This run uses the ASAP7 PDK with modified .lib files. The gates' delay, capacitance and power values were changed, so the results differ from those of the original ASAP7. The other PDK files (.lef, .gds, wire RC) are unchanged.

===== config.mk =====
export PLATFORM = asap7
export DESIGN_NAME = spi_luks_flat
export DESIGN_NICKNAME = d
export VERILOG_FILES = /design/src/rtl/spi_luks_if.sv /design/src/rtl/spi_luks.sv /design/src/flat_wrapper.sv
export SDC_FILE = /design/constraint.sdc
export NUM_CORES = 1
export LEC_CHECK = 0
export ABC_AREA = 1
export BUFFER_PORTS_ARGS = -buffer_cell BUFx2_ASAP7_75t_R
export CAP_MARGIN = 20
export CORE_ASPECT_RATIO = 1.75
export CORE_UTILIZATION = 50
export CORNER = TC
export CTS_BUF_LIST = BUFx4_ASAP7_75t_R BUFx8_ASAP7_75t_R
export CTS_CLUSTER_SIZE = 40
export DETAILED_ROUTE_END_ITERATION = 16
export MAX_ROUTING_LAYER = M5
export PLACE_DENSITY = 0.72
export SYNTH_ARGS = -nofsm -noshare
export SYNTH_HDL_FRONTEND = slang
export SYNTH_SLANG_ARGS = --single-unit
export TC_NLDM_LIB_FILES = /design/modified/asap7sc7p5t_AO_RVT_TT_nldm_211120.lib /design/modified/asap7sc7p5t_INVBUF_RVT_TT_nldm_220122.lib /design/modified/asap7sc7p5t_OA_RVT_TT_nldm_211120.lib /design/modified/asap7sc7p5t_SIMPLE_RVT_TT_nldm_211120.lib /design/modified/asap7sc7p5t_SEQ_RVT_TT_nldm_220123.lib

===== constraint.sdc =====
# times in ps, capacitances in fF
create_clock -name clk -period 210 [get_ports clk]
set_input_delay 42 -clock clk [delete_from_list [all_inputs] [get_ports clk]]
set_output_delay 42 -clock clk [all_outputs]
set_load 2 [all_outputs]

===== src/rtl/spi_luks_if.sv =====
// ---------------------------------------------------------------------------
// spi_luks_if
//
// Bundles the sensor-side SPI pins and the memory-side request/result
// handshake of the spi_luks light-sensor reader into one interface.
//
// Signals:
//   miso      sensor -> reader   serial data, MSB first
//   valid     writer -> reader   conversion request (level)
//   sclk      reader -> sensor   SPI clock, idles low
//   ss        reader -> sensor   slave select, active-low
//   ready     reader -> writer   one-cycle strobe when toMemory updates
//   toMemory  reader -> writer   latest 8-bit light value
//
// Modports:
//   master  view used by the spi_luks reader itself
//   slave   view used by whatever surrounds it (sensor + memory writer)
// ---------------------------------------------------------------------------
interface spi_luks_if;
    logic       miso;
    logic       valid;
    logic       sclk;
    logic       ss;
    logic       ready;
    logic [7:0] toMemory;

    modport master (
        input  miso,
        input  valid,
        output sclk,
        output ss,
        output ready,
        output toMemory
    );

    modport slave (
        output miso,
        output valid,
        input  sclk,
        input  ss,
        input  ready,
        input  toMemory
    );
endinterface


===== src/rtl/spi_luks.sv =====
// ---------------------------------------------------------------------------
// spi_luks
//
// SPI master that reads one 16-bit frame from a PmodALS-style ambient-light
// sensor and hands the 8-bit light value to a memory/register writer.
//
// Ports:
//   clk   system clock, everything updates on its rising edge
//   rstn  asynchronous reset, ACTIVE-HIGH despite the name
//   bus   spi_luks_if.master: miso/valid in, sclk/ss/ready/toMemory out
//
// Parameters:
//   CLK_DIV     sclk half-period in clk cycles (>= 1)
//   FRAME_BITS  sclk cycles per frame
//   DATA_LSB    frame bit index of the result LSB
//
// Optional feature (compile-time macro SPI_LUKS_AUTO_RESTART_EN):
//   defined   -> after a result, go straight back to IDLE so a held valid
//                gives continuous back-to-back frames
//   undefined -> after a result, wait for valid to drop before re-arming
// ---------------------------------------------------------------------------
module spi_luks #(
    parameter int CLK_DIV    = 4,
    parameter int FRAME_BITS = 16,
    parameter int DATA_LSB   = 4
) (
    input  logic clk,
    input  logic rstn,
    spi_luks_if.master bus
);

    localparam int DIV_W = (CLK_DIV > 1) ? $clog2(CLK_DIV) : 1;
    localparam int BIT_W = $clog2(FRAME_BITS + 1);

    localparam logic [DIV_W-1:0] DIV_LAST   = DIV_W'(CLK_DIV - 1);
    localparam logic [BIT_W-1:0] BIT_FINAL  = BIT_W'(FRAME_BITS);

    localparam logic [2:0] S_IDLE     = 3'd0;
    localparam logic [2:0] S_SETUP    = 3'd1;
    localparam logic [2:0] S_SHIFT    = 3'd2;
    localparam logic [2:0] S_HOLD     = 3'd3;
    localparam logic [2:0] S_DONE     = 3'd4;
    localparam logic [2:0] S_WAIT_LOW = 3'd5;

    logic [2:0]            r_state;
    logic [DIV_W-1:0]      r_divCnt;
    logic [BIT_W-1:0]      r_bitCnt;
    logic [FRAME_BITS-1:0] r_shift;
    logic                  r_sclk;
    logic                  r_ss;
    logic                  r_ready;
    logic [7:0]            r_toMemory;

    logic                  w_divDone;
    logic [7:0]            w_result;

    // Every phase (setup, sclk high, sclk low, hold) lasts CLK_DIV cycles;
    // the divider counter runs 0..CLK_DIV-1 and this flags its last cycle.
    assign w_divDone = (r_divCnt == DIV_LAST);

    // Once all bits are in, the shift register holds the frame MSB..LSB.
    assign w_result  = r_shift[DATA_LSB+7:DATA_LSB];

    // Single sequential block: state, counters and all outputs are
    // registered together so sclk/ss/ready never glitch.
    // In SHIFT, sclk toggles at the end of each half-period; the edge that
    // drops sclk is also the edge that samples miso, since the sensor
    // changed it a full half-period earlier on the rising edge. After the
    // final falling edge the low half-period still runs out before HOLD.
    always_ff @(posedge clk or posedge rstn) begin
        if (rstn) begin
            r_state    <= S_IDLE;
            r_divCnt   <= '0;
            r_bitCnt   <= '0;
            r_shift    <= '0;
            r_sclk     <= 1'b0;
            r_ss       <= 1'b1;
            r_ready    <= 1'b0;
            r_toMemory <= 8'h00;
        end else begin
            r_ready <= 1'b0;
            case (r_state)
                S_IDLE: begin
                    r_sclk   <= 1'b0;
                    r_ss     <= 1'b1;
                    r_divCnt <= '0;
                    r_bitCnt <= '0;
                    if (bus.valid) begin
                        r_ss    <= 1'b0;
                        r_shift <= '0;
                        r_state <= S_SETUP;
                    end
                end

                S_SETUP: begin
                    if (w_divDone) begin
                        r_divCnt <= '0;
                        r_sclk   <= 1'b1;
                        r_state  <= S_SHIFT;
                    end else begin
                        r_divCnt <= r_divCnt + DIV_W'(1);
                    end
                end

                S_SHIFT: begin
                    if (!w_divDone) begin
                        r_divCnt <= r_divCnt + DIV_W'(1);
                    end else begin
                        r_divCnt <= '0;
                        if (r_sclk) begin
                            r_sclk   <= 1'b0;
                            r_shift  <= {r_shift[FRAME_BITS-2:0], bus.miso};
                            r_bitCnt <= r_bitCnt + BIT_W'(1);
                        end else if (r_bitCnt == BIT_FINAL) begin
                            r_ss    <= 1'b1;
                            r_state <= S_HOLD;
                        end else begin
                            r_sclk <= 1'b1;
                        end
                    end
                end

                S_HOLD: begin
                    if (w_divDone) begin
                        r_divCnt   <= '0;
                        r_ready    <= 1'b1;
                        r_toMemory <= w_result;
                        r_state    <= S_DONE;
                    end else begin
                        r_divCnt <= r_divCnt + DIV_W'(1);
                    end
                end

                S_DONE: begin
`ifdef SPI_LUKS_AUTO_RESTART_EN
                    r_state <= S_IDLE;
`else
                    r_state <= S_WAIT_LOW;
`endif
                end

                S_WAIT_LOW: begin
                    if (!bus.valid) begin
                        r_state <= S_IDLE;
                    end
                end

                default: begin
                    r_state <= S_IDLE;
                    r_sclk  <= 1'b0;
                    r_ss    <= 1'b1;
                end
            endcase
        end
    end

    assign bus.sclk     = r_sclk;
    assign bus.ss       = r_ss;
    assign bus.ready    = r_ready;
    assign bus.toMemory = r_toMemory;

endmodule


===== src/flat_wrapper.sv =====
// flat-port wrapper written by rule: the top's interface ports become plain ports
module spi_luks_flat 
#(
    parameter int CLK_DIV    = 4,
    parameter int FRAME_BITS = 16,
    parameter int DATA_LSB   = 4
)
  (clk, rstn, bus_miso, bus_valid, bus_sclk, bus_ss, bus_ready, bus_toMemory);
  spi_luks_if bus_i ();
  input  logic clk;
  input  logic rstn;
  input wire logic [$bits(bus_i.miso)-1:0] bus_miso;
  input wire logic [$bits(bus_i.valid)-1:0] bus_valid;
  output wire logic [$bits(bus_i.sclk)-1:0] bus_sclk;
  output wire logic [$bits(bus_i.ss)-1:0] bus_ss;
  output wire logic [$bits(bus_i.ready)-1:0] bus_ready;
  output wire logic [$bits(bus_i.toMemory)-1:0] bus_toMemory;
  assign bus_i.miso = bus_miso;
  assign bus_i.valid = bus_valid;
  assign bus_sclk = bus_i.sclk;
  assign bus_ss = bus_i.ss;
  assign bus_ready = bus_i.ready;
  assign bus_toMemory = bus_i.toMemory;
  spi_luks #(.CLK_DIV(CLK_DIV), .FRAME_BITS(FRAME_BITS), .DATA_LSB(DATA_LSB)) u_core (.clk(clk), .rstn(rstn), .bus(bus_i));
endmodule

===== asap7_excerpts/config.mk =====
# Excerpt of asap7/config.mk
# The design's config.mk overrides what is set with ?=.
export DONT_USE_CELLS          = *x1p*_ASAP7* *xp*_ASAP7*
export DONT_USE_CELLS          += SDF* ICG*
export MIN_ROUTING_LAYER       ?= M2
export MIN_CLK_ROUTING_LAYER   ?= M4
export MAX_ROUTING_LAYER       ?= M7

===== asap7_excerpts/tech.lef =====
# Excerpt of asap7/lef/asap7_tech_1x_201209.lef
LAYER M2
  TYPE ROUTING ;
  DIRECTION HORIZONTAL ;
  WIDTH 0.018 ;
  PITCH 0.045 0.036 ;
END M2
LAYER M3
  TYPE ROUTING ;
  DIRECTION VERTICAL ;
  PITCH 0.036 ;
  WIDTH 0.018 ;
END M3
LAYER M4
  TYPE ROUTING ;
  DIRECTION HORIZONTAL ;
  PITCH 0.048 ;
  WIDTH 0.024 ;
END M4
LAYER M5
  TYPE ROUTING ;
  DIRECTION VERTICAL ;
  PITCH 0.048 ;
  WIDTH 0.024 ;
END M5
LAYER M6
  TYPE ROUTING ;
  DIRECTION HORIZONTAL ;
  PITCH 0.064 ;
  WIDTH 0.032 ;
END M6
LAYER M7
  TYPE ROUTING ;
  DIRECTION VERTICAL ;
  PITCH 0.064 ;
  WIDTH 0.032 ;
  TYPE ROUTING ;
  DIRECTION VERTICAL ;
END M7
# Excerpt of asap7/lef/asap7sc7p5t_28_R_1x_220121a.lef
SITE asap7sc7p5t
  CLASS CORE ;
  SIZE 0.054 BY 0.270 ;
END asap7sc7p5t

===== asap7_excerpts/setRC.tcl =====
# Excerpt of asap7/setRC.tcl
# Resistance in kohm and capacitance in fF, per um of wire. Final timing uses extracted values instead.
set_layer_rc -layer M2 -resistance 4.62311E-02 -capacitance 1.84542E-01
set_layer_rc -layer M3 -resistance 3.63251E-02 -capacitance 1.53955E-01
set_layer_rc -layer M4 -resistance 2.03083E-02 -capacitance 1.89434E-01
set_layer_rc -layer M5 -resistance 1.93005E-02 -capacitance 1.71593E-01
set_layer_rc -layer M6 -resistance 1.18619E-02 -capacitance 1.76146E-01
set_layer_rc -layer M7 -resistance 1.25311E-02 -capacitance 1.47030E-01
set_wire_rc -signal -resistance 3.23151E-02 -capacitance 1.73323E-01
set_wire_rc -clock -resistance 5.13971E-02 -capacitance 1.44549E-01

===== asap7_excerpts/modified/cells.lib =====
/* modified .lib (not the original values) */
/* Excerpt of the modified library that the flow read. Cells: for some kinds of gate, the type with
   the most instances after synthesis of the first run. It also covers part of the worst setup path
   after synthesis of the first run. Some of that path's arcs have their delay table, with only the
   index points near the path's slews and loads. The other tables are samples, cut to their first
   index points. Units and nominal conditions, the same in each file, are given once. Other cells,
   attributes and tables are omitted. */
/* /design/modified/asap7sc7p5t_AO_RVT_TT_nldm_211120.lib (modified) */
library (asap7sc7p5t_AO_RVT_TT_nldm_211120) {
  delay_model : table_lookup;
  capacitive_load_unit (1,ff);
  leakage_power_unit : "1pW";
  time_unit : "1ps";
  voltage_unit : "1V";
  input_threshold_pct_fall : 50;
  input_threshold_pct_rise : 50;
  nom_voltage : 0.7;
  output_threshold_pct_fall : 50;
  output_threshold_pct_rise : 50;
  slew_lower_threshold_pct_fall : 10;
  slew_lower_threshold_pct_rise : 10;
  slew_upper_threshold_pct_fall : 90;
  slew_upper_threshold_pct_rise : 90;
  lu_table_template (delay_template_7x7_x1) {
    variable_1 : input_net_transition;
    variable_2 : total_output_net_capacitance;
  }
  cell (AO21x1_ASAP7_75t_R) {
    area : 0.08748;
    leakage_power () {
      value : 152.88;
    }
    pin (Y) {
      direction : output;
      function : "(A1 * A2) + (B)";
      timing () {
        related_pin : "A1";
        timing_sense : positive_unate;
        timing_type : combinational;
        cell_rise (delay_template_7x7_x1) {
          index_1 ("5, 10, 20");
          index_2 ("0.72, 1.44, 2.88");
          values ( \
            "19.1845, 22.9499, 29.7921", \
            "20.4592, 24.2228, 31.0587", \
            "22.8008, 26.5684, 33.4182" \
          );
        }
      }
    }
    pin (A1) {
      direction : input;
      capacitance : 0.461501;
      rise_capacitance : 0.461501;
      fall_capacitance : 0.454408;
    }
    pin (A2) {
      direction : input;
      capacitance : 0.473117;
      rise_capacitance : 0.473117;
      fall_capacitance : 0.472776;
    }
    pin (B) {
      direction : input;
      capacitance : 0.473712;
      rise_capacitance : 0.468543;
      fall_capacitance : 0.473712;
    }
  }
}
/* /design/modified/asap7sc7p5t_INVBUF_RVT_TT_nldm_220122.lib (modified) */
library (asap7sc7p5t_INVBUF_RVT_TT_nldm_211120) {
  lu_table_template (delay_template_7x7_x1) {
    variable_1 : input_net_transition;
    variable_2 : total_output_net_capacitance;
  }
  power_lut_template (power_template_7x7_x1) {
    variable_1 : input_transition_time;
    variable_2 : total_output_net_capacitance;
  }
  cell (BUFx12f_ASAP7_75t_R) {
    area : 0.26244;
    leakage_power () {
      value : 1604.35;
    }
    pin (Y) {
      direction : output;
      function : "A";
      timing () {
        related_pin : "A";
        timing_sense : positive_unate;
        timing_type : combinational;
        cell_rise (delay_template_7x7_x1) {
          index_1 ("10, 20, 40");
          index_2 ("5.76, 11.52, 23.04");
          values ( \
            "15.7737, 18.1787, 22.3651", \
            "18.7804, 21.1739, 25.3632", \
            "23.3077, 25.7632, 30.0373" \
          );
        }
        cell_fall (delay_template_7x7_x1) {
          index_1 ("10, 20, 40");
          index_2 ("5.76, 11.52, 23.04");
          values ( \
            "16.8529, 19.0541, 22.7341", \
            "20.1089, 22.3021, 25.9566", \
            "25.6576, 27.9232, 31.6787" \
          );
        }
      }
    }
    pin (A) {
      direction : input;
      capacitance : 1.78059;
      rise_capacitance : 1.78059;
      fall_capacitance : 1.77947;
    }
  }
  cell (INVx1_ASAP7_75t_R) {
    area : 0.04374;
    leakage_power () {
      value : 117.154;
    }
    pin (Y) {
      direction : output;
      function : "!A";
      internal_power () {
        related_pin : "A";
        rise_power (power_template_7x7_x1) {
          index_1 ("5, 10, 20");
          index_2 ("0.72, 1.44");
          values ( \
            "0.127655, 0.130995", \
            "0.122049, 0.1252", \
            "0.120083, 0.122075" \
          );
        }
      }
    }
    pin (A) {
      direction : input;
      capacitance : 0.588932;
      rise_capacitance : 0.588932;
      fall_capacitance : 0.588665;
    }
  }
  cell (INVx4_ASAP7_75t_R) {
    area : 0.08748;
    pin (Y) {
      direction : output;
      function : "!A";
      timing () {
        related_pin : "A";
        timing_sense : negative_unate;
        timing_type : combinational;
        cell_rise (delay_template_7x7_x1) {
          index_1 ("10, 20");
          index_2 ("2.88, 5.76");
          values ( \
            "8.45519, 11.4156", \
            "11.253, 15.0991" \
          );
        }
      }
    }
    pin (A) {
      direction : input;
      capacitance : 2.21963;
      rise_capacitance : 2.21929;
      fall_capacitance : 2.21963;
    }
  }
}
/* /design/modified/asap7sc7p5t_OA_RVT_TT_nldm_211120.lib (modified) */
library (asap7sc7p5t_OA_RVT_TT_nldm_211120) {
  lu_table_template (delay_template_7x7_x1) {
    variable_1 : input_net_transition;
    variable_2 : total_output_net_capacitance;
  }
  cell (OAI21x1_ASAP7_75t_R) {
    area : 0.11664;
    leakage_power () {
      value : 292.778;
    }
    pin (Y) {
      direction : output;
      function : "(!A1 * !A2) + (!B)";
      timing () {
        related_pin : "A1";
        timing_sense : negative_unate;
        timing_type : combinational;
        cell_rise (delay_template_7x7_x1) {
          index_1 ("5, 10");
          index_2 ("0.72, 1.44, 2.88");
          values ( \
            "10.0217, 12.786, 18.2721", \
            "11.4931, 14.2852, 19.8059" \
          );
        }
      }
    }
    pin (A1) {
      direction : input;
      capacitance : 0.867672;
      rise_capacitance : 0.867672;
      fall_capacitance : 0.855699;
    }
    pin (A2) {
      direction : input;
      capacitance : 0.742948;
      rise_capacitance : 0.742948;
      fall_capacitance : 0.742889;
    }
    pin (B) {
      direction : input;
      capacitance : 0.975538;
      rise_capacitance : 0.973869;
      fall_capacitance : 0.975538;
    }
  }
}
/* /design/modified/asap7sc7p5t_SIMPLE_RVT_TT_nldm_211120.lib (modified) */
library (asap7sc7p5t_SIMPLE_RVT_TT_nldm_211120) {
  lu_table_template (delay_template_7x7_x1) {
    variable_1 : input_net_transition;
    variable_2 : total_output_net_capacitance;
  }
  power_lut_template (power_template_7x7_x1) {
    variable_1 : input_transition_time;
    variable_2 : total_output_net_capacitance;
  }
  cell (AND3x1_ASAP7_75t_R) {
    area : 0.08748;
    leakage_power () {
      value : 201.52;
    }
    pin (Y) {
      direction : output;
      function : "(A * B * C)";
      timing () {
        related_pin : "A";
        timing_sense : positive_unate;
        timing_type : combinational;
        cell_rise (delay_template_7x7_x1) {
          index_1 ("5, 10");
          index_2 ("0.72, 1.44, 2.88");
          values ( \
            "17.7416, 20.8053, 26.0449", \
            "18.7912, 21.8932, 27.0726" \
          );
        }
      }
    }
    pin (A) {
      direction : input;
      capacitance : 0.507189;
      rise_capacitance : 0.506628;
      fall_capacitance : 0.507189;
    }
    pin (B) {
      direction : input;
      capacitance : 0.475593;
      rise_capacitance : 0.475593;
      fall_capacitance : 0.465347;
    }
    pin (C) {
      direction : input;
      capacitance : 0.474969;
      rise_capacitance : 0.474969;
      fall_capacitance : 0.463778;
    }
  }
  cell (NAND2x1_ASAP7_75t_R) {
    area : 0.08748;
    leakage_power () {
      value : 153.276;
    }
    pin (Y) {
      direction : output;
      function : "(!A) + (!B)";
      internal_power () {
        related_pin : "B";
        rise_power (power_template_7x7_x1) {
          index_1 ("5, 10, 20");
          index_2 ("0.72, 1.44, 2.88");
          values ( \
            "0.205529, 0.213704, 0.220326", \
            "0.197443, 0.203849, 0.211258", \
            "0.189444, 0.194318, 0.201701" \
          );
        }
      }
    }
    pin (A) {
      direction : input;
      capacitance : 0.742637;
      rise_capacitance : 0.742637;
      fall_capacitance : 0.715478;
    }
    pin (B) {
      direction : input;
      capacitance : 0.742748;
      rise_capacitance : 0.741632;
      fall_capacitance : 0.742748;
    }
  }
  cell (NAND2x2_ASAP7_75t_R) {
    area : 0.1458;
    pin (Y) {
      direction : output;
      function : "(!A) + (!B)";
      timing () {
        related_pin : "B";
        timing_sense : negative_unate;
        timing_type : combinational;
        cell_rise (delay_template_7x7_x1) {
          index_1 ("5, 10, 20, 40");
          index_2 ("1.44, 2.88, 5.76");
          values ( \
            "7.10352, 9.65912, 14.5926", \
            "8.54485, 11.0769, 15.9546", \
            "11.1642, 14.043, 18.9252", \
            "14.9278, 18.7965, 24.9681" \
          );
        }
        cell_fall (delay_template_7x7_x1) {
          index_1 ("10, 20");
          index_2 ("1.44, 2.88");
          values ( \
            "6.87252, 8.68944", \
            "8.60436, 11.0179" \
          );
        }
      }
    }
    pin (A) {
      direction : input;
      capacitance : 1.44154;
      rise_capacitance : 1.44154;
      fall_capacitance : 1.38565;
    }
    pin (B) {
      direction : input;
      capacitance : 1.52964;
      rise_capacitance : 1.5286;
      fall_capacitance : 1.52964;
    }
  }
  cell (NOR2x1_ASAP7_75t_R) {
    area : 0.08748;
    leakage_power () {
      value : 174.794;
    }
    pin (Y) {
      direction : output;
      function : "(!A * !B)";
    }
    pin (A) {
      direction : input;
      capacitance : 0.75102;
      rise_capacitance : 0.722807;
      fall_capacitance : 0.75102;
    }
    pin (B) {
      direction : input;
      capacitance : 0.762885;
      rise_capacitance : 0.762885;
      fall_capacitance : 0.761033;
    }
  }
  cell (NOR2x2_ASAP7_75t_R) {
    area : 0.1458;
    pin (Y) {
      direction : output;
      function : "(!A * !B)";
      timing () {
        related_pin : "B";
        timing_sense : negative_unate;
        timing_type : combinational;
        cell_fall (delay_template_7x7_x1) {
          index_1 ("10, 20");
          index_2 ("5.76, 11.52");
          values ( \
            "18.8105, 29.6187", \
            "22.8189, 33.5594" \
          );
        }
      }
    }
    pin (A) {
      direction : input;
      capacitance : 1.44809;
      rise_capacitance : 1.39698;
      fall_capacitance : 1.44809;
    }
    pin (B) {
      direction : input;
      capacitance : 1.53812;
      rise_capacitance : 1.53812;
      fall_capacitance : 1.53264;
    }
  }
  cell (OR3x1_ASAP7_75t_R) {
    area : 0.08748;
    leakage_power () {
      value : 134.35;
    }
    pin (Y) {
      direction : output;
      function : "(A) + (B) + (C)";
      timing () {
        related_pin : "A";
        timing_sense : positive_unate;
        timing_type : combinational;
        cell_rise (delay_template_7x7_x1) {
          index_1 ("5, 10");
          index_2 ("0.72, 1.44, 2.88");
          values ( \
            "15.9656, 19.638, 26.6168", \
            "17.9765, 21.6419, 28.6318" \
          );
        }
      }
    }
    pin (A) {
      direction : input;
      capacitance : 0.591509;
      rise_capacitance : 0.591509;
      fall_capacitance : 0.589412;
    }
    pin (B) {
      direction : input;
      capacitance : 0.553062;
      rise_capacitance : 0.541743;
      fall_capacitance : 0.553062;
    }
    pin (C) {
      direction : input;
      capacitance : 0.553348;
      rise_capacitance : 0.540973;
      fall_capacitance : 0.553348;
    }
  }
  cell (TIEHIx1_ASAP7_75t_R) {
    area : 0.04374;
    leakage_power () {
      value : 2.27977;
    }
    pin (H) {
      direction : output;
      function : "1";
    }
  }
  cell (XOR2x2_ASAP7_75t_R) {
    area : 0.16038;
    leakage_power () {
      value : 607.809;
    }
    pin (Y) {
      direction : output;
      function : "(A * !B) + (!A * B)";
      timing () {
        related_pin : "A";
        timing_sense : positive_unate;
        timing_type : combinational;
        when : "!B";
        cell_rise (delay_template_7x7_x1) {
          index_1 ("5, 10");
          index_2 ("1.44, 2.88, 5.76");
          values ( \
            "30.9084, 36.1503, 45.1341", \
            "32.527, 37.7654, 46.749" \
          );
        }
      }
    }
    pin (A) {
      direction : input;
      capacitance : 0.994504;
      rise_capacitance : 0.906279;
      fall_capacitance : 0.994504;
    }
    pin (B) {
      direction : input;
      capacitance : 1.04979;
      rise_capacitance : 1.04979;
      fall_capacitance : 1.04148;
    }
  }
}
/* /design/modified/asap7sc7p5t_SEQ_RVT_TT_nldm_220123.lib (modified) */
library (asap7sc7p5t_SEQ_RVT_TT_nldm_220123) {
  lu_table_template (delay_template_7x7) {
    variable_1 : input_net_transition;
    variable_2 : total_output_net_capacitance;
  }
  power_lut_template (passive_power_template_7x1) {
    variable_1 : input_transition_time;
  }
  cell (DFFASRHQNx1_ASAP7_75t_R) {
    area : 0.37908;
    leakage_power () {
      value : 631.935;
    }
    pin (QN) {
      direction : output;
      function : "IQN";
      timing () {
        related_pin : "CLK";
        timing_sense : non_unate;
        timing_type : rising_edge;
        cell_fall (delay_template_7x7) {
          index_1 ("5, 10");
          index_2 ("1.44, 2.88");
          values ( \
            "74.9916, 86.7088", \
            "77.2167, 88.9396" \
          );
        }
      }
    }
    pin (CLK) {
      direction : input;
      capacitance : 0.476786;
      rise_capacitance : 0.476786;
      fall_capacitance : 0.474929;
      internal_power () {
        when : "(!D * !RESETN * !SETN * !QN)";
        rise_power (passive_power_template_7x1) {
          index_1 ("5, 10, 20");
          values ( \
            "0.413872, 0.409367, 0.401803" \
          );
        }
      }
    }
    pin (D) {
      direction : input;
      capacitance : 0.578529;
      rise_capacitance : 0.578529;
      fall_capacitance : 0.575518;
    }
    pin (RESETN) {
      direction : input;
      capacitance : 0.761984;
      rise_capacitance : 0.761984;
      fall_capacitance : 0.759444;
    }
    pin (SETN) {
      direction : input;
      capacitance : 1.11183;
      rise_capacitance : 1.10956;
      fall_capacitance : 1.11183;
    }
    ff (IQN,IQNN) {
      clear : "!SETN";
      clocked_on : "CLK";
      next_state : "!D";
      preset : "!RESETN";
    }
  }
}

# results with the modified .lib
Word-level counts from Yosys, hierarchy flattened
Index checks and enable logic that the tools add are counted.

operators by class
  add/subtract/negate cells = 2
  muxes and demuxes = 29
  reductions and logical operators = 12
  bitwise logic cells = 2
  equal/unequal tests = 15

operator list
  cell                 number
  $mux 12              3
  $pmux 12 s2          1
  $mux 3               7
  $pmux 3 s6           1
  $mux 1               10
  $mux 5               2
  $ne 2x1->1 const B   5
  $pmux 5 s2           1
  $reduce_and 4->1     2
  $reduce_and 7->1     1
  $eq 3x2->1 const B   2
  $eq 3x3->1 const B   2
  $ne 2x2->1 const B   3
  $pmux 1 s3           2
  $reduce_and 3->1     2
  $reduce_or 3->1      2
  $add 5x1->5 const B  1
  $eq 5x5->1 const B   1
  $pmux 2 s2           1
  $reduce_bool 2->1    2
  $reduce_or 4->1      1
  $eq 3x1->1 const B   1
  $logic_not 3->1      1
  $add 2x1->2 const B  1
  other kinds (4)      5

word-level totals
  input port bits = 4
  register bits = 33

Longest topological paths before layout
Gate-level depths: netlist of the first run.

  word-level depth = 5
  mapped depth = 9
  gate-level depth less buffers = 8

Worst setup path after synthesis of the first run
No wires, ideal clock.

  path type = register to register
  from = register u_core.r_state[2]
  to = register u_core.r_shift[10]
  setup time = 24.2 ps
  period minus slack after synthesis = 233.4 ps
  cell stages (with the launch flop) = 10
  path slack = -23.4 ps
  data arrival time = 209.2 ps
  required time = 185.8 ps
  path through = DFFASRHQNx1 BUFx12f NAND2x2 NOR2x2 NAND2x2 NAND3x2 INVx4 BUFx12f NAND2x2 NAND2x2

on the way
  word-level cells in the longest chain between the ends = 3
  elaborated cells on any way between the ends = 8
  classes of those cells = 4 x eq/ne; 1 x mux; 3 x reduce/logical

RTL lines
  item                                                       RTL line         text
  from (decl)                                                spi_luks.sv:45   logic [2:0] r_state;
  from (signal assigned)                                     spi_luks.sv:72   r_state <= S_IDLE;
  from (signal assigned)                                     spi_luks.sv:91   r_state <= S_SETUP;
  from (signal assigned)                                     spi_luks.sv:99   r_state <= S_SHIFT;
  $eq 3x2->1 / $logic_not 3->1 (equally long branches)       spi_luks.sv:82   case (r_state)
  $ne 2x1->1 (no source line), or another cell as far along  -
  $reduce_and 4->1 (no source line)                          -
  to (signal assigned)                                       spi_luks.sv:112  r_shift <= {r_shift[FRAME_BITS-2:0], bus.miso};
  to (decl)                                                  spi_luks.sv:48   logic [FRAME_BITS-1:0] r_shift;

Parallel ways exist; a longest one is shown, timed or not.
A chain may end at the register's enable or synchronous reset.

Final worst setup path of the first run
  from = register u_core.r_state[0]
  to = register u_core.r_shift[9]

The elaborated chain is that of the path after synthesis.

Use of the excerpt's cells after synthesis of the first run
instances and area
  library cell      number  area of all instances (um^2)
  NAND2x1           53      4.636
  INVx1             38      1.662
  DFFASRHQNx1       33      12.510
  NAND2x2           23      3.353
  AND3x1            17      1.487
  OAI21x1           13      1.516
  NOR2x1            6       0.525
  BUFx12f           2       0.525
  NOR2x2            2       0.292
  AO21x1            2       0.175
  INVx4             2       0.175
  OR3x1             2       0.175
  XOR2x2            1       0.160
  TIEHIx1           1       0.044
  other types (13)  36      4.389
  all cells         231     31.624

Cell delays on the worst setup path before layout of the first run
No wires, ideal clock.

launch
  path type = register to register
  clock arrival at the launching flip-flop = 0.0 ps

arcs
  library cell  timing arc  edge in and out  input slew (ps)  fanout  load (fF)  cell delay (ps)
  DFFASRHQNx1   CLK -> QN   rise -> fall     0.0              1       1.78       75.5
  BUFx12f       A -> Y      fall -> fall     39.0             9       8.33       26.4
  NAND2x2       B -> Y      fall -> rise     10.4             1       1.54       8.8
  NOR2x2        B -> Y      rise -> fall     11.6             7       6.16       20.2
  NAND2x2       B -> Y      fall -> rise     30.7             2       3.23       17.3
  NAND3x2       C -> Y      rise -> fall     23.2             4       4.47       14.3
  INVx4         A -> Y      fall -> rise     19.4             3       3.26       11.6
  BUFx12f       A -> Y      rise -> rise     12.7             10      15.29      20.4
  NAND2x2       B -> Y      rise -> fall     15.8             1       1.53       8.0
  NAND2x2       B -> Y      fall -> rise     8.9              1       0.58       6.7

end of the path
  data arrival time = 209.2 ps
  required time = 185.8 ps
  path slack = -23.4 ps

# results with the modified .lib
==> results of run 1 <==
Yosys cell counts:
library cell / n / area [sq um]
INVx1: 38 / 1.66
INVx2: 2 / 0.117
OAI22x1: 1 / 0.146
NAND3x1: 9 / 1.44
BUFx12f: 2 / 0.525
AOI21x1: 1 / 0.117
BUFx4f: 2 / 0.233
BUFx3: 1 / 0.0875
AND2x4: 1 / 0.146
AND3x1: 17 / 1.49
OA21x2: 9 / 0.919
NOR2x1: 6 / 0.525
AO21x1: 2 / 0.175
NOR2x2: 2 / 0.292
TIEHIx1: 1 / 0.0437
BUFx6f: 2 / 0.292
NAND2x2: 23 / 3.35
DFFASRHQNx1: 33 / 12.5
OR3x1: 2 / 0.175
AND4x1: 1 / 0.102
XOR2x2: 1 / 0.160
AND2x2: 4 / 0.350
OAI21x1: 13 / 1.52
NAND3x2: 1 / 0.292
BUFx2: 2 / 0.146
INVx4: 2 / 0.175
NAND2x1: 53 / 4.64
worst min path at each step:
| stage | start | end | depth (start not counted) |
|---|---|---|---|
| after floorplan | bus_valid | u_core.bus.ss | 2 |
| after global routing | bus_valid | u_core.bus.ss | 3 |
| final | bus_valid | u_core.bus.ss | 3 |
| after CTS | bus_valid | u_core.bus.ss | 3 |
| after global placement | rstn | u_core.r_shift[0] | 2 |
| after detailed placement | rstn | u_core.r_shift[0] | 2 |
layer usage:
metal	vias to the layer above	global-route usage	part of all wire	routed length, microns
M3	55	0.177	0.60	313
M6	0	-	0	0
M4	14	0.0158	0.035	18
M1	850	-	-	-
M5	0	0.0207	0.023	12
M2	1129	0.123	0.34	174
M7	-	-	0	0
cell type report:
type | count | area [sq um]
clock buffer | 6 | 0.612
clock inverter | 2 | 0.146
fill | 317 | 19.6
inverter | 42 | 2.04
multi-input combinational | 146 | 16.3
sequential | 33 | 12.5
tap | 76 | 2.22
tie | 33 | 1.44
timing repair buffer | 64 | 6.08
power breakdown:
part           internal [uW]  switching, uW  total (uW)
clock network           58.1           65.5         124
registers                182          0.693         182
logic                   6.77           12.5        19.3
total                    247           78.7         325
kinds of logic after synthesis:
family / count (synthesis)
other: 1
xor gates and xnor gates: 1
and+or+nand+nor: 119
AOI/OAI and AO/OA: 26
buffers and inverters: 51
DFF: 33
registers in the layout (all words and copies together), names as in the netlist:
name and flops:
u_core.bus.toMemory 8, u_core.r_bitCnt 5, u_core.r_state 3, u_core.bus.ready 1
u_core.r_shift 12, u_core.bus.ss 1, u_core.bus.sclk 1, u_core.r_divCnt 2
worst reg2reg max path: stages, from the launching register on:
cell and delay (ps):
DFFASRHQNx1 73, BUFx3 26, AND2x4 22, OA21x2 23, NAND3x2 18, BUFx3 24, NAND2x1 10, NAND2x2 10
per-stage QoR:
step / TNS, ps / instances / instance area (sq um)
2_1_floorplan: -299 / 263 / 33.3
3_3_place_gp: -257 / 382 / 38.9
3_5_place_dp: -299 / 382 / 38.9
4_1_cts: -348 / 399 / 41.1
5_1_grt: -592 / 402 / 41.4
6_report: -424 / 402 / 41.4
timing repair:
action	CTS	global route
pin swaps	10	3
gates cloned	1	0
endpoints found under the setup margin	32	32
hold buffers	1	0
setup buffers	7	3
resized for setup	18	0
hold endpoints to repair	7	0
==> results.cfg, run 1 <==
[run_status]
status = finished, violations left
failed_checks = setup timing

[cells_and_area]
drive_gt1_frac = 0.383
antenna_cells = 0
syn_to_final_growth_pct = 30.8
layout_common_cells = 51 x NAND2x1, 41 x BUFx3, 35 x INVx1, 33 x DFFASRHQNx1, 33 x TIEHIx1
fin_util = 0.679
nets = 329
mostFrequentLayoutCell = NAND2x1

[routing]
via_per_inst = 5.09
routed_wirelength_microns = 518
drtAntennaViolNets = 0
drc = 0
initialDrtViolationCount = 9
wl_per_cell_microns = 1.29
drt_pass1_iterations = 2
num_vias = 2048

[logic_synthesis]
synth_simple_gate_area_frac = 0.405
synth_area_per_cell_sq_um = 0.137
synthAdderAreaFrac = 0
synth-seq-cells = 33
syn-cell-area_sq_um = 31.6
yosys_warnings = 1
synth_comb_area_leader = simple AND/OR/NAND/NOR gates
synth_compound_gate_area_share = 0.0908
synthXorXnorAreaFrac = 0.00507
syn_inst = 231
ys_types = 27
seq_area_frac_synth = 0.396

[clock_tree]
htreeDepth = 2
clock-sinks = 33
cts_buffers = 5
clkTransAtPathRegs_ps = 23
cts_root_buf = BUFx4
cts.path.max_buffers = 2
worstSkewPairLatency_ps = 51
cts_tree = built

[die]
fp.dieArea_sq_um = 100
start_util = 0.519
io_pins = 15
die_w_microns = 8.01
rows = 38
core_sq_um = 60.9
fp.dieH_microns = 12.5

[power]
p_total_uw = 325
leakagePower_uw = 0.0812
vdd_drop_max_mv = 2.31
p_per_area_mw_per_mm2 = 7870

[setup_path]
endpoint = u_core.r_shift[9]
required_ps = 238
slowest_delay_ps = 73
criticalPathCategory = flop to flop
worst_setup_path_start_kind = flop
setup.worst_path.start = u_core.r_state[0]
worst_path_max_delay_cell = DFFASRHQNx1
critPathArrivalTime_ps = 257
critical-path-top-delay-family = flip-flops
r2r_cells = 7
timing.rr.end = u_core.r_shift[9]
r2r_start = u_core.r_state[0]
worstSetupPathDepth = 7
crit_path_end_kind = flop
worst-path-max-fanout = 6
rrSetupSlack_ps = -19
cp_cell_sequence = BUFx3 > AND2x4 > OA21x2 > NAND3x2 > BUFx3 > NAND2x1 > NAND2x2
worst-path-buf-inv = 2
crit_path_frequent_cell = BUFx3

[worst_hold_path]
min_path_type = primary input to flop

[timing]
max_slew.worst_pin.slew_ps = 90.8
finalClockSkew_ps = 4.46
period_minus_slack_ps = 229
rsz0062_at_grt = true
hold_slack_ps = 10.1
drv_slew = 0
timing.fmax_mhz = 4370
slew_headroom = 0.716
setup_viol = 32
fin_crit_sh = 1.09
final_hold_viol_count = 0
fin_ws_ps = -18.7

[place]
dp_hpwl_microns = 402
globalplace.congestion = 0.514
port_buffers = 14
dp_slack_ps = -16.7

[job]
max-cap-violations = 0

[grt]
grt_usage = 0.0917
grt.overflow.total = 0
grt_max_degree = 18
grt_pass1_vias = 2071
grt_pass1_wl_microns = 901
Power figures use the tool's default switching activity.
==> run 2: changes to the inputs <==
- REMOVE_ABC_BUFFERS: not set -> 1
- SETUP_SLACK_MARGIN: not set -> 5.0
# results with the modified .lib
==> run 2 against run 1 <==
The flow still finishes with violations (setup timing). Clock-buffer cell count is the same. Total power decreased by 2.4%. Global-route usage is 0.66 points higher. Maximum frequency is 2.7% lower. Critical path type unchanged. Critical endpoint is now u_core.r_shift[10]. Highest routed layer unchanged.
==> results.cfg, run 2 (synthesis results as in run 1) <==
[cells_and_area]
final_cells = 420
fillerInstances = 321
nets = 348
mostFrequentLayoutCell = BUFx3
fin_util = 0.729
layout_common_cells = 55 x BUFx3, 40 x NAND2x2, 37 x INVx1, 36 x NAND2x1
drive_gt1_frac = 0.453
largest_register_ffs = 12
antenna_cells = 0
final_area_sq_um = 44.4
syn_to_final_growth_pct = 40.4
regMostFlops = u_core.r_shift

[run_status]
failed_checks = setup timing
status = finished, violations left

[die]
fp.dieArea_sq_um = 100
rows = 38
start_util = 0.519
io_pins = 15
fp.dieH_microns = 12.5
core_sq_um = 60.9
die_w_microns = 8.01

[job]
max-cap-violations = 0

[routing]
drtAntennaViolNets = 0
m2Wirelength_microns = 180
routed_wirelength_microns = 565
drc = 0
drt_pass1_iterations = 6
via_per_inst = 5.03
route.m4.wl_microns = 18
m3_length_microns = 350
initialDrtViolationCount = 8
num_vias = 2113
wl_per_cell_microns = 1.35

[setup_path]
worst_setup_path_start_kind = flop
criticalPathCategory = flop to flop
crit_path_end_kind = flop
required_ps = 238
worst-path-max-fanout = 7
critPathArrivalTime_ps = 264

[power]
p_total_uw = 318
p_per_area_mw_per_mm2 = 7150
leakagePower_uw = 0.0948
vdd_drop_max_mv = 2.65

[clock_tree]
cts_root_buf = BUFx4
htreeDepth = 2
clkTransAtPathRegs_ps = 19
cts.path.max_buffers = 2
cts_tree = built
clock-sinks = 33
worstSkewPairLatency_ps = 50
cts_buffers = 5

[timing]
fin_crit_sh = 1.12
drv_slew = 0
slew_headroom = 0.794
fin_ws_ps = -25.1
final_hold_viol_count = 0
finalClockSkew_ps = 2.93
rsz0062_at_grt = true
max_slew.worst_pin.slew_ps = 65.8
timing.fmax_mhz = 4250
period_minus_slack_ps = 235
setup_viol = 31

[place]
place_area_sq_um = 39.2
dp_cells = 388
dp_hpwl_microns = 410
port_buffers = 14
globalplace.congestion = 0.532
dp_slack_ps = -23.7

[grt]
grt_pass1_vias = 2088
grt_pass1_wl_microns = 937
grt.overflow.total = 0
grt_max_degree = 13
grt_usage = 0.0983

[worst_hold_path]
min_path_type = primary input to asynchronous set/reset pin
run 2: changes by cell type in the layout (fill, tap and decap cells not counted), sizes merged:
| cell | before | now |
|---|---|---|
| BUF | 70 | 89 |
| INV | 44 | 43 |
run 2: where the power goes:
part	total [uW]	switching (uW)	internal, uW	leakage (uW)
Sequential	183	0.915	182	0.0113
Clock	115	59.4	55.4	0.00152
Combinational	19.9	12.8	6.95	0.0820
Total	318	73.1	244	0.0948
run 2: per-layer routing:
metal	vias up	part of all wire	GRT usage
M1	887	-	-
M3	52	0.62	0.186
M6	0	0	-
M4	11	0.032	0.0154
M7	-	0	-
M2	1163	0.32	0.130
M5	0	0.028	0.0315
run 2: path summary, 6_finish.rpt:
check,from,slack (ps),to,cells after the start
worst max register to register,u_core.r_state[2],-25,u_core.r_shift[10],7
min in group clk,bus_valid,7,u_core.bus.ss,3
worst min-delay path,rstn,6,u_core.r_shift[3],3
worst max-delay path,u_core.r_state[2],-25,u_core.r_shift[10],7
worst min register to register,u_core.r_shift[0],79,u_core.r_shift[0],3
max in group asynchronous,rstn,141,u_core.bus.toMemory[6],4
run 2: repair_timing:
item	in CTS	in global routing
setup buffers	9	13
hold buffers	1	0
setup endpoints to repair	33	40
hold endpoints to repair	3	0
gates resized for setup	30	17
cloned	2	0
pin swaps	20	12
run 2: layout make-up:
| class | instances | area, sq um | area share |
|---|---|---|---|
| clock buffer | 6 | 0.612 | 0.0138 |
| clock inverter | 1 | 0.0583 | 0.00131 |
| inverter | 42 | 2.01 | 0.0453 |
| multi-input combinational | 146 | 17.3 | 0.389 |
| sequential | 33 | 12.5 | 0.282 |
| tap | 76 | 2.22 | 0.0499 |
| tie | 33 | 1.44 | 0.0325 |
| timing repair buffer | 83 | 8.30 | 0.187 |
run 2: through the flow:
stage                     TNS (ps)  hold slack [ps]
after global routing          -810             5.01
after global placement        -333             47.9
after detailed placement      -478             49.0
final                         -630             6.16
after floorplan              -1775             48.0
after CTS                     -507             5.67
run 2: critical path, cell delays in order, from the launching register on:
cell	delay, ps
DFFASRHQNx1	79
BUFx3	29
AND2x4	19
OA21x2	22
NAND3x2	20
BUFx6f	23
NAND2x1	10
NAND2x2	9
==> run 3: changes to the inputs <==
- ABC_AREA: 1 -> not set
- PLACE_DENSITY: 0.72 -> 0.73
# results with the modified .lib
==> run 3 against run 2 <==
Global-route usage rose by 0.37 points. Synthesized cell count fell by 29%. The run still ends with setup timing unresolved. Die area fell by 19%. Final area fell by 24%. Largest power group is now combinational cells. Clock-buffer cell count did not move. Maximum frequency fell by 7.9%. Sequential share of layout area rose by 9.1 points. Non-clock buffer count fell by 21. Highest routed layer unchanged. Sequential cell count did not move. Critical endpoint is now u_core.r_bitCnt[3].
==> results.cfg, run 3 <==
[place]
dp_cells = 295
globalplace.congestion = 0.578
port_buffers = 14
dp_hpwl_microns = 352
place_area_sq_um = 30.6
dp_slack_ps = -49.6

[clock_tree]
cts_tree = built
clock-sinks = 33
cts.path.max_buffers = 2
cts_root_buf = BUFx4
worstSkewPairLatency_ps = 49
htreeDepth = 2
cts_buffers = 5
clkTransAtPathRegs_ps = 20

[cells_and_area]
drive_gt1_frac = 0.408
syn_to_final_growth_pct = 38.8
final_cells = 321
layout_common_cells = 40 x BUFx3, 33 x DFFASRHQNx1, 33 x TIEHIx1, 18 x OAI21x1, 16 x INVx1
antenna_cells = 0
nets = 258
fin_util = 0.728
final_area_sq_um = 33.6
regMostFlops = u_core.r_shift
largest_register_ffs = 12
mostFrequentLayoutCell = BUFx3

[logic_synthesis]
synth_area_per_cell_sq_um = 0.149
synth-seq-cells = 33
yosysTopAreaCell = DFFASRHQNx1
yosys-top-cells-area = DFFASRHQNx1 52%, OAI21x1 8.7%, OR4x1 5.9%
yosysMostFrequentCell = DFFASRHQNx1
async_flop_share = 1.00
synth_commonest_cells = 33 x DFFASRHQNx1, 19 x INVx1, 18 x OAI21x1, 14 x NAND2x1, 14 x OR4x1
yosys_most_used_dff = DFFASRHQNx1
yosys.area.top_type_share = 0.517
syn_inst = 163
syn-cell-area_sq_um = 24.2
ys_types = 25
seq_area_frac_synth = 0.517
yosys_warnings = 1

[setup_path]
crit_path_end_kind = flop
r2r_start = u_core.r_divCnt[1]
criticalPathCategory = flop to flop
worst_setup_path_start_kind = flop
required_ps = 237
worst-path-max-fanout = 3
critPathArrivalTime_ps = 282
setup.worst_path.start = u_core.r_divCnt[1]

[routing]
via_per_inst = 5.70
drtAntennaViolNets = 0
wl_per_cell_microns = 1.52
drt_pass1_iterations = 3
routed_wirelength_microns = 489
num_vias = 1829
drc = 0
initialDrtViolationCount = 64

[run_status]
status = finished, violations left
failed_checks = setup timing

[job]
max-cap-violations = 0

[die]
core_sq_um = 46.2
fp.dieH_microns = 11.2
start_util = 0.524
die_w_microns = 7.26
fp.dieArea_sq_um = 81.3
rows = 33
io_pins = 15

[timing]
setup_viol = 35
rsz0062_at_grt = true
slew_headroom = 0.748
max_slew.worst_pin.slew_ps = 80.8
fin_ws_ps = -45.3
timing.fmax_mhz = 3920
tns_ps = -988
finalClockSkew_ps = 3.02
final_hold_viol_count = 0
fin_crit_sh = 1.22
drv_slew = 0
period_minus_slack_ps = 255

[power]
p_per_area_mw_per_mm2 = 33500
leakagePower_uw = 0.0525
vdd_drop_max_mv = 15.6

[grt]
grt_pass1_wl_microns = 798
grt.overflow.total = 0
grt_pass1_vias = 1802
grt_usage = 0.102
grt_max_degree = 26

[worst_hold_path]
min_path_type = primary input to asynchronous set/reset pin
-- run 3: final timing paths --
path,to,slack [ps],cells after the start
worst min-delay path,u_core.r_shift[11],11,3
worst min register to register,u_core.r_shift[0],68,1
min in group clk,u_core.r_shift[0],18,4
max in group asynchronous,u_core.r_shift[8],130,4
worst max register to register,u_core.r_bitCnt[3],-45,5
worst max-delay path,u_core.r_bitCnt[3],-45,5
-- run 3: kinds of logic (layout without fill, tap and decap cells) --
family / Yosys count / count (layout) / synth area share
AND/OR/NAND/NOR: 57 / 57 / 0.221
AO/OA/AOI/OAI: 39 / 40 / 0.175
flip-flops: 33 / 33 / 0.517
buffers and inverters: 31 / 90 / 0.0722
XOR/XNOR: 2 / 2 / 0.0132
other: 1 / 33 / 0.00181
-- run 3: final cells by class --
type,instances,area (sq um)
fillers,244,12.6
flip-flops and latches,33,12.5
multi-input cells,99,10.1
repair buffers,62,5.95
well taps,66,1.92
tie cells,33,1.44
inverters,20,0.948
clock buffers,6,0.612
clock inverters,2,0.131
-- run 3: power breakdown --
| group | switching [uW] | internal, uW | total (uW) |
|---|---|---|---|
| clock network | 58.9 | 57.2 | 116 |
| registers | 28.9 | 363 | 392 |
| logic | 243 | 377 | 619 |
-- run 3: critical path, stage by stage (launching register included) --
cell and delay (ps):
DFFASRHQNx1 81, OR3x2 51, BUFx6f 19, OR5x1 47, OAI21x1 10, OR2x2 26
-- run 3: routing by layer --
metal	routed length (microns)	GRT usage
M7	0	-
M5	9	0.0203
M2	136	0.128
M6	0	-
M3	307	0.200
M4	35	0.0211
-- run 3: what timing repair did --
action / in CTS / in global routing
resized for setup: 15 / 8
gates cloned: 3 / 0
pin swaps: 26 / 8
setup endpoints to repair: 35 / 39
hold endpoints to repair: 7 / 0
setup buffers: 13 / 5
hold buffers: 1 / 0
-- run 3: stage by stage --
stage / power [uW] / hold slack (ps)
2_1_floorplan: 746 / 56.5
3_3_place_gp: 902 / 51.9
3_5_place_dp: 912 / 52.1
4_1_cts: 1100 / 11.2
5_1_grt: 1160 / 11.3
6_report: 1130 / 11.2
